===== src/rtl/dca_lsu_pkg.sv =====
// -----------------------------------------------------------------------------
// dca_lsu_pkg
// Shared definitions for the DCA load/store unit request path:
//   - AXI read-address constants (INCR burst type, 4 KB page boundary)
//   - txn-info word layout {last_of_inst, last_of_row, alen, bitaddr}
//   - matrix-load request sequencer state enum
// -----------------------------------------------------------------------------
package dca_lsu_pkg;

    // AXI constants
    localparam logic [1:0] AXI_BURST_INCR = 2'b01;
    localparam int         AXI_4K_BYTES   = 4096;
    localparam int         AXI_4K_BITS    = 12;
    localparam int         BW_ALEN        = 8;

    // Bit offset inside one AXI data beat needs clog2(data width) bits.
    function automatic int calc_bw_bitaddr(input int bw_axi_data);
        return $clog2(bw_axi_data);
    endfunction

    // txn-info word: {last_of_inst, last_of_row, alen[7:0], bitaddr}
    function automatic int calc_bw_txn_info(input int bw_axi_data);
        return 2 + BW_ALEN + calc_bw_bitaddr(bw_axi_data);
    endfunction

    // Layout for the default 32-bit AXI data path.
    localparam int BW_BITADDR       = calc_bw_bitaddr(32);
    localparam int BW_TXN_INFO      = calc_bw_txn_info(32);
    localparam int TXN_BITADDR_LSB  = 0;
    localparam int TXN_ALEN_LSB     = BW_BITADDR;
    localparam int TXN_LAST_ROW_BIT = BW_BITADDR + BW_ALEN;
    localparam int TXN_LAST_INST_BIT = BW_BITADDR + BW_ALEN + 1;

    // Request sequencer FSM
    typedef enum logic [1:0] {
        ST_IDLE  = 2'd0,
        ST_CALC  = 2'd1,
        ST_ISSUE = 2'd2
    } seq_state_e;

endpackage


===== src/rtl/dca_lsu_burst_calc.sv =====
// -----------------------------------------------------------------------------
// dca_lsu_burst_calc
// Purely combinational segment calculation for one AXI read burst.
// Given the current byte address inside a row and the bytes still to fetch
// for that row, produces the next burst that stays within MAX_BURST_LEN
// beats and does not cross a 4 KB page.
//
// Ports:
//   row_addr_i     current (possibly unaligned) byte address in the row
//   rem_bytes_i    bytes still to fetch for this row (never zero)
//   araddr_o       beat-aligned burst address
//   alen_o         burst beats - 1
//   bitaddr_o      bit offset of the first useful byte in the first beat
//   seg_bytes_o    useful bytes covered by this burst
//   last_of_row_o  this burst finishes the row
// -----------------------------------------------------------------------------
module dca_lsu_burst_calc
    import dca_lsu_pkg::*;
#(
    parameter int BW_ADDR       = 32,
    parameter int BW_AXI_DATA   = 32,
    parameter int BW_REM        = 5,
    parameter int MAX_BURST_LEN = 16,
    parameter int BW_BITADDR    = $clog2(BW_AXI_DATA)
) (
    input  logic [BW_ADDR-1:0]    row_addr_i,
    input  logic [BW_REM-1:0]     rem_bytes_i,
    output logic [BW_ADDR-1:0]    araddr_o,
    output logic [BW_ALEN-1:0]    alen_o,
    output logic [BW_BITADDR-1:0] bitaddr_o,
    output logic [BW_REM-1:0]     seg_bytes_o,
    output logic                  last_of_row_o
);

    localparam int BB     = BW_AXI_DATA / 8;
    localparam int BW_OFF = $clog2(BB);
    // Wide enough for rem_bytes + offset and for a full 4 KB page in beats.
    localparam int W      = BW_REM + AXI_4K_BITS + 2;

    logic [BW_OFF-1:0]      off;
    logic [AXI_4K_BITS-1:0] page_off;
    logic [W-1:0]           off_w;
    logic [W-1:0]           rem_w;
    logic [W-1:0]           beats_need;
    logic [W-1:0]           beats_4k;
    logic [W-1:0]           beats_cap;
    logic [W-1:0]           beats;
    logic [W-1:0]           seg_cap;
    logic [W-1:0]           seg;

    assign off       = row_addr_i[BW_OFF-1:0];
    assign araddr_o  = {row_addr_i[BW_ADDR-1:BW_OFF], {BW_OFF{1'b0}}};
    assign bitaddr_o = BW_BITADDR'({off, 3'b000});
    assign page_off  = araddr_o[AXI_4K_BITS-1:0];

    assign off_w      = W'(off);
    assign rem_w      = W'(rem_bytes_i);
    assign beats_need = (off_w + rem_w + W'(BB - 1)) >> BW_OFF;
    // araddr is beat aligned, so the page remainder divides exactly.
    assign beats_4k   = (W'(AXI_4K_BYTES) - W'(page_off)) >> BW_OFF;

    always_comb begin
        beats_cap = (beats_need < beats_4k) ? beats_need : beats_4k;
        beats     = (beats_cap < W'(MAX_BURST_LEN)) ? beats_cap : W'(MAX_BURST_LEN);
        // The first beat loses 'off' bytes to the unaligned start.
        seg_cap   = (beats << BW_OFF) - off_w;
        seg       = (rem_w < seg_cap) ? rem_w : seg_cap;
    end

    assign alen_o        = BW_ALEN'(beats - W'(1));
    assign seg_bytes_o   = BW_REM'(seg);
    assign last_of_row_o = (seg == rem_w);

endmodule


===== src/rtl/dca_matrix_load_req_sequencer.sv =====
// -----------------------------------------------------------------------------
// dca_matrix_load_req_sequencer
// Drives the AXI read-address channel for one DCA matrix-load instruction at a
// time. Rows are walked at base + r*stride; each row is split into bursts at
// the max-burst-length and 4 KB boundaries. Every issued burst also pushes a
// txn-info word {last_of_inst, last_of_row, alen, bitaddr} to the queue that
// feeds the load-response unformatter.
//
// Ports:
//   clk, rst                      clock, synchronous active-high reset
//   inst_valid / inst_ready       instruction handshake (ready only in IDLE)
//   inst_addr, inst_stride        matrix base byte address, row stride
//   inst_num_row_m1/_num_col_m1   rows-1, cols-1
//   arvalid/arready/araddr/arlen/arsize/arburst   AXI AR channel
//   txn_full, txn_push, txn_info  txn-info queue interface
//   busy                          instruction in progress
//   done                          one-cycle pulse after the final AR handshake
// -----------------------------------------------------------------------------
module dca_matrix_load_req_sequencer
    import dca_lsu_pkg::*;
#(
    parameter int BW_ADDR        = 32,
    parameter int BW_AXI_DATA    = 32,
    parameter int BW_ELEMENT     = 32,
    parameter int MATRIX_NUM_ROW = 4,
    parameter int MATRIX_NUM_COL = 4,
    parameter int MAX_BURST_LEN  = 16,
    parameter int BW_NUM_ROW     = $clog2(MATRIX_NUM_ROW),
    parameter int BW_NUM_COL     = $clog2(MATRIX_NUM_COL),
    parameter int BW_BITADDR     = calc_bw_bitaddr(BW_AXI_DATA),
    parameter int BW_TXN_INFO    = calc_bw_txn_info(BW_AXI_DATA)
) (
    input  logic                   clk,
    input  logic                   rst,
    input  logic                   inst_valid,
    output logic                   inst_ready,
    input  logic [BW_ADDR-1:0]     inst_addr,
    input  logic [BW_ADDR-1:0]     inst_stride,
    input  logic [BW_NUM_ROW-1:0]  inst_num_row_m1,
    input  logic [BW_NUM_COL-1:0]  inst_num_col_m1,
    output logic                   arvalid,
    input  logic                   arready,
    output logic [BW_ADDR-1:0]     araddr,
    output logic [7:0]             arlen,
    output logic [2:0]             arsize,
    output logic [1:0]             arburst,
    input  logic                   txn_full,
    output logic                   txn_push,
    output logic [BW_TXN_INFO-1:0] txn_info,
    output logic                   busy,
    output logic                   done
);

    localparam int BB     = BW_AXI_DATA / 8;
    localparam int EB     = BW_ELEMENT / 8;
    localparam int BW_OFF = $clog2(BB);
    localparam int BW_REM = $clog2(MATRIX_NUM_COL * EB + 1);

    seq_state_e              state_q, state_d;
    logic [BW_ADDR-1:0]      row_base_q, row_base_d;
    logic [BW_ADDR-1:0]      row_addr_q, row_addr_d;
    logic [BW_ADDR-1:0]      stride_q, stride_d;
    logic [BW_NUM_ROW-1:0]   num_row_m1_q, num_row_m1_d;
    logic [BW_NUM_COL-1:0]   num_col_m1_q, num_col_m1_d;
    logic [BW_NUM_ROW-1:0]   row_cnt_q, row_cnt_d;
    logic [BW_REM-1:0]       rem_q, rem_d;
    logic [BW_ADDR-1:0]      araddr_q, araddr_d;
    logic [BW_ALEN-1:0]      alen_q, alen_d;
    logic [BW_BITADDR-1:0]   bitaddr_q, bitaddr_d;
    logic [BW_REM-1:0]       seg_q, seg_d;
    logic                    lor_q, lor_d;
    logic                    loi_q, loi_d;
    logic                    arvalid_q, arvalid_d;
    logic                    done_q, done_d;

    logic [BW_ADDR-1:0]      calc_araddr;
    logic [BW_ALEN-1:0]      calc_alen;
    logic [BW_BITADDR-1:0]   calc_bitaddr;
    logic [BW_REM-1:0]       calc_seg;
    logic                    calc_lor;
    logic [BW_REM-1:0]       inst_row_bytes;
    logic [BW_REM-1:0]       cur_row_bytes;
    logic                    handshake;

    dca_lsu_burst_calc #(
        .BW_ADDR       (BW_ADDR),
        .BW_AXI_DATA   (BW_AXI_DATA),
        .BW_REM        (BW_REM),
        .MAX_BURST_LEN (MAX_BURST_LEN),
        .BW_BITADDR    (BW_BITADDR)
    ) u_burst_calc (
        .row_addr_i    (row_addr_q),
        .rem_bytes_i   (rem_q),
        .araddr_o      (calc_araddr),
        .alen_o        (calc_alen),
        .bitaddr_o     (calc_bitaddr),
        .seg_bytes_o   (calc_seg),
        .last_of_row_o (calc_lor)
    );

    // Bytes per row, for a freshly offered instruction and for the latched one.
    assign inst_row_bytes = (BW_REM'(inst_num_col_m1) + BW_REM'(1)) * BW_REM'(EB);
    assign cur_row_bytes  = (BW_REM'(num_col_m1_q) + BW_REM'(1)) * BW_REM'(EB);

    assign handshake = arvalid_q & arready;

    always_comb begin
        state_d      = state_q;
        row_base_d   = row_base_q;
        row_addr_d   = row_addr_q;
        stride_d     = stride_q;
        num_row_m1_d = num_row_m1_q;
        num_col_m1_d = num_col_m1_q;
        row_cnt_d    = row_cnt_q;
        rem_d        = rem_q;
        araddr_d     = araddr_q;
        alen_d       = alen_q;
        bitaddr_d    = bitaddr_q;
        seg_d        = seg_q;
        lor_d        = lor_q;
        loi_d        = loi_q;
        arvalid_d    = arvalid_q;
        done_d       = 1'b0;

        unique case (state_q)
            ST_IDLE: begin
                if (inst_valid) begin
                    row_base_d   = inst_addr;
                    row_addr_d   = inst_addr;
                    stride_d     = inst_stride;
                    num_row_m1_d = inst_num_row_m1;
                    num_col_m1_d = inst_num_col_m1;
                    row_cnt_d    = '0;
                    rem_d        = inst_row_bytes;
                    state_d      = ST_CALC;
                end
            end

            ST_CALC: begin
                // Freeze the segment so AR and txn fields stay stable while stalled.
                araddr_d  = calc_araddr;
                alen_d    = calc_alen;
                bitaddr_d = calc_bitaddr;
                seg_d     = calc_seg;
                lor_d     = calc_lor;
                loi_d     = calc_lor & (row_cnt_q == num_row_m1_q);
                arvalid_d = ~txn_full;
                state_d   = ST_ISSUE;
            end

            ST_ISSUE: begin
                if (!arvalid_q) begin
                    // Hold off until the txn queue has room for this burst's info.
                    arvalid_d = ~txn_full;
                end else if (arready) begin
                    arvalid_d = 1'b0;
                    if (loi_q) begin
                        done_d  = 1'b1;
                        state_d = ST_IDLE;
                    end else if (lor_q) begin
                        // Step from the row base so unaligned splits never skew the stride.
                        row_cnt_d  = row_cnt_q + BW_NUM_ROW'(1);
                        row_base_d = row_base_q + stride_q;
                        row_addr_d = row_base_q + stride_q;
                        rem_d      = cur_row_bytes;
                        state_d    = ST_CALC;
                    end else begin
                        row_addr_d = row_addr_q + BW_ADDR'(seg_q);
                        rem_d      = rem_q - seg_q;
                        state_d    = ST_CALC;
                    end
                end
            end

            default: begin
                state_d = ST_IDLE;
            end
        endcase
    end

    always_ff @(posedge clk) begin
        if (rst) begin
            state_q      <= ST_IDLE;
            row_base_q   <= '0;
            row_addr_q   <= '0;
            stride_q     <= '0;
            num_row_m1_q <= '0;
            num_col_m1_q <= '0;
            row_cnt_q    <= '0;
            rem_q        <= '0;
            araddr_q     <= '0;
            alen_q       <= '0;
            bitaddr_q    <= '0;
            seg_q        <= '0;
            lor_q        <= 1'b0;
            loi_q        <= 1'b0;
            arvalid_q    <= 1'b0;
            done_q       <= 1'b0;
        end else begin
            state_q      <= state_d;
            row_base_q   <= row_base_d;
            row_addr_q   <= row_addr_d;
            stride_q     <= stride_d;
            num_row_m1_q <= num_row_m1_d;
            num_col_m1_q <= num_col_m1_d;
            row_cnt_q    <= row_cnt_d;
            rem_q        <= rem_d;
            araddr_q     <= araddr_d;
            alen_q       <= alen_d;
            bitaddr_q    <= bitaddr_d;
            seg_q        <= seg_d;
            lor_q        <= lor_d;
            loi_q        <= loi_d;
            arvalid_q    <= arvalid_d;
            done_q       <= done_d;
        end
    end

    assign inst_ready = (state_q == ST_IDLE);
    assign busy       = (state_q != ST_IDLE);
    assign done       = done_q;
    assign arvalid    = arvalid_q;
    assign araddr     = araddr_q;
    assign arlen      = alen_q;
    assign arsize     = 3'(BW_OFF);
    assign arburst    = AXI_BURST_INCR;
    assign txn_push   = handshake;
    assign txn_info   = {loi_q, lor_q, alen_q, bitaddr_q};

endmodule


===== config.mk =====
export PLATFORM = ihp-sg13g2
export DESIGN_NAME = dca_matrix_load_req_sequencer
export DESIGN_NICKNAME = d
export VERILOG_FILES = /design/src/rtl/dca_lsu_pkg.sv /design/src/rtl/dca_lsu_burst_calc.sv /design/src/rtl/dca_matrix_load_req_sequencer.sv
export SDC_FILE = /design/constraint.sdc
export NUM_CORES = 1
export LEC_CHECK = 0
export ABC_CLOCK_PERIOD_IN_PS = 2500
export BUFFER_PORTS_ARGS = -buffer_cell sg13g2_buf_2
export CORE_ASPECT_RATIO = 1.2
export CORE_MARGIN = 20
export CORE_UTILIZATION = 60
export DETAILED_ROUTE_END_ITERATION = 8
export GPL_ROUTABILITY_DRIVEN = 0
export PLACE_DENSITY = 0.83
export SYNTH_ARGS = -nofsm -noshare
export SYNTH_HDL_FRONTEND = slang
export SYNTH_SLANG_ARGS = --single-unit

===== constraint.sdc =====
create_clock -name clk -period 2.5 [get_ports clk]
set_input_delay 0.25 -clock clk [delete_from_list [all_inputs] [get_ports clk]]
set_output_delay 0.25 -clock clk [all_outputs]
set_load 0.1 [all_outputs]

==> metrics.txt, run 1 <==
run status complete, but fails checks; failing checks max-fanout violations; Psw 2.42 mW; Worst Skew 0.0219 ns; number of max-cap violations 0; Rows 50; max frequency 421 MHz; Mean Syn Cell Area 13.7 um^2; clock sinks 155; CP Depth 15; Die X 203 um; Tap Cells 0; Clk pin slew, worst setup/hold paths 0.03 ns; crit path time final 2.37 ns; clock buffer depth 3; final instance area 22600 um^2; clock latency on the worst-skew pair 0.38 ns; Total GRT Usage 11.3%; Final Power 8.78 mW; Seq cells post-synth 155; die area 47600 um^2; Routed Antenna Nets 0; Setup crit start row_addr_q[1]$_SDFFE_PP0P_; critical path endpoint category flop; first-pass GRT wire length 63800 um; drt initial violations 719; Critical Path Start Type flop; logic gate share of total power 23.1%; fillers 1476; Synth top area share 39.9%; Die Ht 235 um; RR Startpoint row_addr_q[1]$_SDFFE_PP0P_; Synth Cell Area 19000 um^2; Area contributors post-synth dfrbpq_1 (40%), nand2_1 (8.9%), a21oi_1 (8.4%); post-place instance area 20900 um^2; post-DR wirelength/cell 23.7 um; worst hold path type in -> reg; vias in the first global route 9930; worst hold start inst_stride[19]; GRT Residual Overflow 0; commonest cells after routing, fill and taps aside nand2_1 (234), a21oi_1 (177), tiehi (157); area of the multi-input gates 9810 um^2; CP peak stage delay 0.20 ns; Least-Margin Pin Slew 0.387 ns; peak supply drop 0.0109 V; worst-path maximum fanout 6; r2r worst-path depth 15; Initial Utilization 62.0%; data required time at the worst endpoint 2.74 ns; register area share after synthesis 39.9%; worst setup margin 0.126 ns; Pins Over Slew Limit 0; DRT Pass-1 Iters 5; Reg area 7590 um^2; Layout area overhead 18.9%; post-detailed-routing wire length 40600 um; Ports 138; commonest non-fill, non-tap cell in the layout nand2_1; Cell variety after synth 38; share of cells above drive strength 1 11.4%; CP dominant cell by count o21ai_1; Yosys top cell by area dfrbpq_1; total negative slack 0 ns; R2R Path End seg_q[2]$_SDFFE_PP0P_; gate count after technology mapping 1385; vias per cell 6.00; sequential share of power 45.5%; max-fanout violation count 1; initial antenna violation count 0; final cycle utilization of the critical path 95.0%; ANT cells 0; I/O Buffers 127; dpl ws 0.0877 ns; Net count, final 1783; P_int 6.35 mW; Worst Path Buf+Inv 2; Setup CP Type reg -> reg; slowest CP cell dfrbpq_1; CP delay by family, top compound AO/OA/AOI/OAI gates; Slew HR 84.6%; arrival time worst endpoint 2.62 ns; Cell Chain, Critical Path buf_2 -> or4_1 -> o21ai_1 -> xnor2_1 -> a22oi_1 -> o21ai_1 -> o21ai_1 -> a21oi_2 -> buf_2 -> mux2_1 -> nand2_1 -> nand4_1 -> nand2_2 -> mux2_1 -> a21oi_2; Final Setup Violations 0; CTS tree built; Remaining DRCs 0; Util after Layout 73.8%; largest net degree at the start of global routing 17; Switching Fraction 27.6%; dominant synthesized flop cell dfrbpq_1; core area 30700 um^2; Worst Setup EP seg_q[2]$_SDFFE_PP0P_; synth warn 1; clock root buffer master buf_8; Final Hold Viols 0; H-tree Lvls 5; Leak 625 nW; CTS Buf Count 49; cell area power density 388 nW/um^2; HPWL after DPL 32000 um; register-to-register setup slack 0.13 ns; Via Count 10.3k; clock power share 31.4%
-- layer usage --
metal	global-route usage, %	wire [um]
Metal2	28.3	20500
Metal3	17.6	17900
Metal5	0	0
Metal4	0.385	2080
-- worst min path at each step --
stage	to	slack, ns	depth (start not counted)
after CTS	num_row_m1_q[0]$_SDFFE_PP0P_	0.02	3
after detailed placement	araddr[20]$_SDFFE_PP0P_	0.29	2
after global routing	stride_q[28]$_SDFFE_PP0P_	0.001	3
after global placement	araddr[5]$_SDFFE_PP0P_	0.29	2
after floorplan	done$_SDFF_PP0_	0.27	2
final	stride_q[19]$_SDFFE_PP0P_	0.04	3
-- synthesized netlist by cell type, types with 2 or more instances --
cell      number
a21oi_1      177
mux2_1        14
a221oi_1      15
nor4_2         2
buf_2         12
or4_1          2
and3_1         9
mux2_2         2
nand2_1      234
a21oi_2        5
nand4_1       10
dfrbpq_1     155
inv_1         48
xor2_1        30
nor2_1       115
buf_1        124
nor3_1        40
nand2b_1      16
xnor2_1       66
nand3_1       30
nand3b_1       3
nor4_1         7
or2_1         10
o21ai_1      121
buf_4          4
or3_1          3
a22oi_1       40
nand2_2        2
a21o_1        24
nor2b_1       13
buf_16         2
and4_1         4
buf_8          8
and2_1        34
-- worst min-delay path: cells and delay by family --
kind                   cells  cell delay (ns)
AOI/OAI and AO/OA          1             0.05
and+or+nand+nor            1             0.03
buffers and inverters      1             0.06
-- sequential cells by signal, indices dropped and copies added, names as in the netlist, 5 cells and up --
| signal | count |
|---|---|
| araddr | 30 |
| seg_q | 5 |
| stride_q | 32 |
| row_addr_q | 32 |
| rem_q | 5 |
| row_base_q | 32 |
| arlen | 5 |
-- per-stage QoR --
step | instances | hold slack (ns)
finish | 1713 | 0.0413
global route | 1713 | 0.00144
CTS | 1696 | 0.0193
detailed placement | 1642 | 0.290
global placement | 1642 | 0.286
floorplan | 1548 | 0.274
-- cell type report --
cell class,instances,share of cell area (%)
Multi-Input combinational cell,1030,43.3
Tie cell,165,5.29
Inverter,48,1.15
Sequential cell,155,33.6
Timing Repair Buffer,261,9.88
Clock inverter,5,0.120
Clock buffer,49,6.65
-- power by group through the flow --
| stage | combinational, mW | clock [mW] | sequential (mW) |
|---|---|---|---|
| 3_3_place_gp | 1.90 | 0 | 4.00 |
| 5_1_grt | 2.21 | 2.89 | 4.02 |
| 3_5_place_dp | 1.94 | 0 | 4.01 |
| 6_report | 2.02 | 2.76 | 3.99 |
| 2_1_floorplan | 1.51 | 0 | 4.01 |
| 4_1_cts | 1.96 | 2.77 | 3.99 |
-- logic make-up after synthesis --
group,Yosys count,synth area share [%]
other cells,2,0.0763
simple gates,536,23.1
xor+xnor,96,7.33
flops,155,39.9
compound gates,382,19.6
mux,16,1.55
buf+inv,198,8.45
-- what timing repair did --
item,4_1_cts,5_1_grt
endpoints found under the hold margin,0,11
setup buffers,0,6
endpoints found under the setup margin,0,8
hold buffers,0,11
gates resized for setup,0,3
(Power assumes the default switching activity.)
==> run 2, diff against run 1 <==
--- a/config.mk
+++ b/config.mk
@@ -5,14 +5,13 @@
 export SDC_FILE = /design/constraint.sdc
 export NUM_CORES = 1
 export LEC_CHECK = 0
-export ABC_CLOCK_PERIOD_IN_PS = 2500
+export ABC_CLOCK_PERIOD_IN_PS = 2900
 export BUFFER_PORTS_ARGS = -buffer_cell sg13g2_buf_2
 export CORE_ASPECT_RATIO = 1.2
-export CORE_MARGIN = 20
-export CORE_UTILIZATION = 60
+export CORE_UTILIZATION = 64
 export DETAILED_ROUTE_END_ITERATION = 8
 export GPL_ROUTABILITY_DRIVEN = 0
-export PLACE_DENSITY = 0.83
+export PLACE_DENSITY = 0.88
 export SYNTH_ARGS = -nofsm -noshare
 export SYNTH_HDL_FRONTEND = slang
 export SYNTH_SLANG_ARGS = --single-unit
==> constraint.sdc (replaced) <==
create_clock -name clk -period 2.9 [get_ports clk]
set_input_delay 0.29 -clock clk [delete_from_list [all_inputs] [get_ports clk]]
set_output_delay 0.29 -clock clk [all_outputs]
set_load 0.1 [all_outputs]
==> run 2 against run 1 <==
Net effect:
- the run still ends with max-fanout violations unresolved
- final cell count shrank 2.0%
- sequential power decreased by 14%
- critical path depth unchanged
- wire length decreased by 0.23%
- fmax shrank 11%
- combinational power shrank 16%
- critical path type unchanged
- via count down 0.89%
- utilization rose by 2.8 points
- clock power is 14% lower
- sequential share of layout area up 0.55 points
==> metrics.txt, run 2 (synthesis results as in run 1) <==
run status complete, but fails checks; failing checks max-fanout violations; Leak 553 nW; Critical Path Start Type flop; vias in the first global route 9783; worst hold path type in -> reg; cell area power density 337 nW/um^2; Hold Buf Count CTS 0; Post-Layout Cell Count 1678; Metal2 WL 20700 um; arrival time worst endpoint 2.93 ns; WL Metal4 2360 um; data required time at the worst endpoint 3.15 ns; post-DR wirelength/cell 24.1 um; Routed Antenna Nets 0; GRT Residual Overflow 0; Tap Cells 0; crit path time final 2.68 ns; Layout area overhead 17.0%; initial antenna violation count 0; clock latency on the worst-skew pair 0.37 ns; Final Power 7.51 mW; Initial Utilization 65.4%; Worst Skew 0.00614 ns; clock sinks 155; Slew HR 80.7%; Final Hold Viols 0; Ports 138; Clk pin slew, worst setup/hold paths 0.03 ns; Rows 49; largest net degree at the start of global routing 17; number of max-cap violations 0; largest registers row_addr_q: 32 flops, row_base_q: 32 flops, stride_q: 32 flops; core area 29100 um^2; peak supply drop 0.0102 V; RSZ-0062 raised after global routing no; Remaining DRCs 0; Die X 192 um; max-fanout violation count 1; CTS Buf Count 49; I/O Buffers 127; die area 43100 um^2; DRT Pass-1 Iters 6; post-CTS setup buffers 0; critical path endpoint category flop; clock buffer depth 3; total negative slack 0 ns; first-pass GRT wire length 63500 um; Via Count 10.2k; Final Setup Violations 0; Metal3 WL post-DR 17300 um; commonest cells after routing, fill and taps aside nand2_1 (234), a21oi_1 (177), tiehi (157); Pins Over Slew Limit 0; Post-CTS Resized 0; final instance area 22300 um^2; Die Ht 224 um; placed instance count 1624; max frequency 373 MHz; HPWL after DPL 31200 um; commonest non-fill, non-tap cell in the layout nand2_1; drt initial violations 776; ANT cells 0; Setup CP Type reg -> reg; vias per cell 6.08; worst-path maximum fanout 8; share of cells above drive strength 1 11.3%; H-tree Lvls 5; CTS tree built; post-detailed-routing wire length 40500 um; Net count, final 1748; post-place instance area 20700 um^2; fillers 1329; clock root buffer master buf_8; final cycle utilization of the critical path 92.5%; Least-Margin Pin Slew 0.484 ns; Total GRT Usage 12.4%
run 2: changes by cell type in the layout (fill, tap and decap cells not counted), sizes merged:
cell	change
buf	-24
dlygate4sd3	-11
run 2: final timing paths:
check                           slack, ns  cells after the start                        from                  endpoint
worst min register to register       0.30                      2     araddr[28]$_SDFFE_PP0P_   araddr[28]$_SDFFE_PP0P_
worst max-delay path                 0.22                     15  row_addr_q[0]$_SDFFE_PP0P_     seg_q[2]$_SDFFE_PP0P_
worst min-delay path                 0.09                      3              inst_stride[9]  stride_q[9]$_SDFFE_PP0P_
worst max register to register       0.22                     15  row_addr_q[0]$_SDFFE_PP0P_     seg_q[2]$_SDFFE_PP0P_
run 2: per-layer routing:
metal	vias up	part of all wire [%]	GRT usage, %
Metal3	427	43	19.0
Metal1	5168	-	-
Metal5	-	0.26	0
Metal4	12	5.8	0.331
Metal2	4587	51	31.5
run 2: area by class of cell:
| type | count | area, um^2 | area share, % |
|---|---|---|---|
| tie cells | 165 | 1200 | 5.38 |
| clock buffers | 49 | 1500 | 6.76 |
| repair buffers | 226 | 1870 | 8.40 |
| flip-flops and latches | 155 | 7590 | 34.1 |
| multi-input cells | 1030 | 9810 | 44.1 |
| inverters | 48 | 261 | 1.17 |
| clock inverters | 5 | 27.2 | 0.122 |
run 2: stage by stage:
stage	util, %	setup slack [ns]	hold slack (ns)
floorplan	-	0.763	0.274
CTS	76.6	0.273	0.0657
global route	76.6	0.0131	0.0585
detailed placement	71.3	0.269	0.292
global placement	71.3	0.463	0.287
finish	76.6	0.219	0.0907
run 2: report_power, final:
group          switching, mW  internal (mW)
sequential             0.209           3.24
clock                  0.727           1.64
combinational           1.13          0.573
total                   2.06           5.45
run 2: critical path: stages (launching register included):
cell and delay, ns:
dfrbpq_1 0.24, buf_1 0.17, nor2_1 0.09, o21ai_1 0.17
xnor2_1 0.27, a22oi_1 0.14, o21ai_1 0.12, o21ai_1 0.08
a21oi_2 0.08, buf_1 0.19, mux2_2 0.23, xnor2_1 0.13
nand4_1 0.24, nand2_2 0.14, mux2_1 0.20, a21oi_2 0.07
==> run 3, diff against run 2 <==
--- a/config.mk
+++ b/config.mk
@@ -7,11 +7,10 @@
 export LEC_CHECK = 0
 export ABC_CLOCK_PERIOD_IN_PS = 2900
 export BUFFER_PORTS_ARGS = -buffer_cell sg13g2_buf_2
-export CORE_ASPECT_RATIO = 1.2
-export CORE_UTILIZATION = 64
+export CORE_UTILIZATION = 47
 export DETAILED_ROUTE_END_ITERATION = 8
 export GPL_ROUTABILITY_DRIVEN = 0
-export PLACE_DENSITY = 0.88
+export PLACE_DENSITY = 0.67
 export SYNTH_ARGS = -nofsm -noshare
 export SYNTH_HDL_FRONTEND = slang
 export SYNTH_SLANG_ARGS = --single-unit
==> run 3 against run 2 <==
Net effect:
- the flow still finishes with violations (max-fanout violations)
- first-iteration DRC count shrank 48%
- register-to-register slack better by 0.08 ns
- count of clock-buffer cells in the layout is the same
- critical path depth unchanged
- wire length increased by 2.9%
- power rose by 0.34%
- flip-flop and latch count is the same
- setup slack improved by 0.084 ns
- critical endpoint is now seg_q[0]$_SDFFE_PP0P_
- highest routed layer unchanged
==> metrics.txt, run 3 (synthesis results as in run 1) <==
share of cells above drive strength 1 11.4%; post-CTS setup buffers 0; Post-Layout Cell Count 1679; first-pass GRT wire length 64900 um; initial antenna violation count 0; GR Layer Usage Metal4 0.250%; Rows 52; largest net degree at the start of global routing 17; ANT cells 0; CTS tree built; commonest cells after routing, fill and taps aside nand2_1 (234), a21oi_1 (177), tiehi (157); critical path endpoint category flop; Hold Buf Count CTS 0; drt initial violations 406; post-detailed-routing wire length 41600 um; Pins Over Slew Limit 0; arrival time worst endpoint 2.84 ns; Worst Skew 0.00631 ns; vias per cell 5.85; data required time at the worst endpoint 3.15 ns; Final Hold Viols 0; Initial Utilization 48.2%; Remaining DRCs 0; RR Startpoint row_addr_q[1]$_SDFFE_PP0P_; Ports 138; post-DR wirelength/cell 24.8 um; peak supply drop 0.0189 V; worst hold start inst_stride[14]; GR Util Metal3 17.4%; Total GRT Usage 9.84%; Critical Path Start Type flop; register-to-register setup slack 0.30 ns; placed instance count 1625; total negative slack 0 ns; Cells on Worst Hold Path 3; Layout area overhead 17.1%; RSZ-0062 raised after global routing no; Via Count 9828; global routing usage on Metal2 22.1%; max frequency 385 MHz; largest registers row_addr_q: 32 flops, row_base_q: 32 flops, stride_q: 32 flops; core area 39400 um^2; r2r worst-path depth 15; R2R Path End seg_q[0]$_SDFFE_PP0P_; Clk pin slew, worst setup/hold paths 0.03 ns; Die Ht 236 um; H-tree Lvls 5; Reg area 7590 um^2; hold worst-path end stride_q[14]$_SDFFE_PP0P_; Least-Margin Pin Slew 0.470 ns; Die X 236 um; Tap Cells 0; busiest grt layer Metal2; area of the multi-input gates 9810 um^2; Setup CP Type reg -> reg; fillers 2292; Post-CTS Resized 0; worst hold margin 0.0898 ns; DRT Pass-1 Iters 6; CTS Buf Count 49; Routed Antenna Nets 0; failing checks max-fanout violations; GRT Residual Overflow 0; die area 55800 um^2; final cycle utilization of the critical path 89.6%; worst hold path type in -> reg; clock sinks 155; clock root buffer master buf_8; commonest non-fill, non-tap cell in the layout nand2_1; crit path time final 2.60 ns; run status complete, but fails checks; clock buffer depth 3; clock latency on the worst-skew pair 0.37 ns; I/O Buffers 127; max-fanout violation count 1; Final Setup Violations 0; cell area power density 338 nW/um^2; vias in the first global route 10.0k; worst-path maximum fanout 8; Slew HR 81.3%; dpl ws 0.353 ns; Net count, final 1749; worst setup margin 0.303 ns; Util after Layout 56.5%; HPWL after DPL 33100 um; number of max-cap violations 0; Leak 1170 nW
-- run 3: changes by cell type in the layout (fill, tap and decap cells not counted) --
cell | previous run | this run
buf_1 | 99 | 97
buf_2 | 127 | 130
-- run 3: through the flow --
step | area (um^2) | power (mW)
6_report | 22300 | 7.54
5_1_grt | 22300 | 7.86
4_1_cts | 22300 | 7.55
3_5_place_dp | 20700 | 5.14
3_3_place_gp | 20700 | 5.11
2_1_floorplan | 20200 | 4.76
-- run 3: worst max-delay path, cell delays in order, from the launching register on --
cell and delay (ns):
dfrbpq_1 0.23, buf_1 0.16, nand2_2 0.09, o21ai_1 0.15
xnor2_1 0.26, a22oi_1 0.13, o21ai_1 0.11, o21ai_1 0.09
a21oi_2 0.08, buf_1 0.19, mux2_2 0.23, xnor2_1 0.10
nand4_1 0.22, nand2_2 0.15, mux2_1 0.21, a21oi_2 0.07
-- run 3: layer usage --
metal   share of wire, %  up-vias  wire [um]
Metal2                48     4439      19900
Metal1                 -     5183          -
Metal5             0.079        -         33
Metal3                49      204      20300
Metal4               3.3        2       1380
-- run 3: final cells by class --
class / count / share of cell area (%)
clock buffer: 49 / 6.75
clock inverter: 5 / 0.122
inverter: 48 / 1.17
multi-input combinational: 1030 / 44.0
sequential: 155 / 34.1
tie: 165 / 5.38
timing repair buffer: 227 / 8.45
-- run 3: where the power goes --
| part | switching (mW) | internal (mW) | total [mW] |
|---|---|---|---|
| combinational | 1.12 | 0.576 | 1.69 |
| sequential | 0.213 | 3.23 | 3.45 |
| clock | 0.754 | 1.64 | 2.39 |
-- run 3: worst max path at each step --
stage / slack (ns) / to / startpoint / depth (start not counted)
global route: 0.09 / seg_q[0]$_SDFFE_PP0P_ / row_addr_q[1]$_SDFFE_PP0P_ / 15
CTS: 0.35 / seg_q[0]$_SDFFE_PP0P_ / row_addr_q[1]$_SDFFE_PP0P_ / 15
global placement: 0.44 / row_addr_q[31]$_SDFFE_PP0P_ / stride_q[0]$_SDFFE_PP0P_ / 13
floorplan: 0.76 / seg_q[2]$_SDFFE_PP0P_ / rem_q[0]$_SDFFE_PP0P_ / 15
detailed placement: 0.35 / row_addr_q[31]$_SDFFE_PP0P_ / stride_q[0]$_SDFFE_PP0P_ / 13
finish: 0.30 / seg_q[0]$_SDFFE_PP0P_ / row_addr_q[1]$_SDFFE_PP0P_ / 15
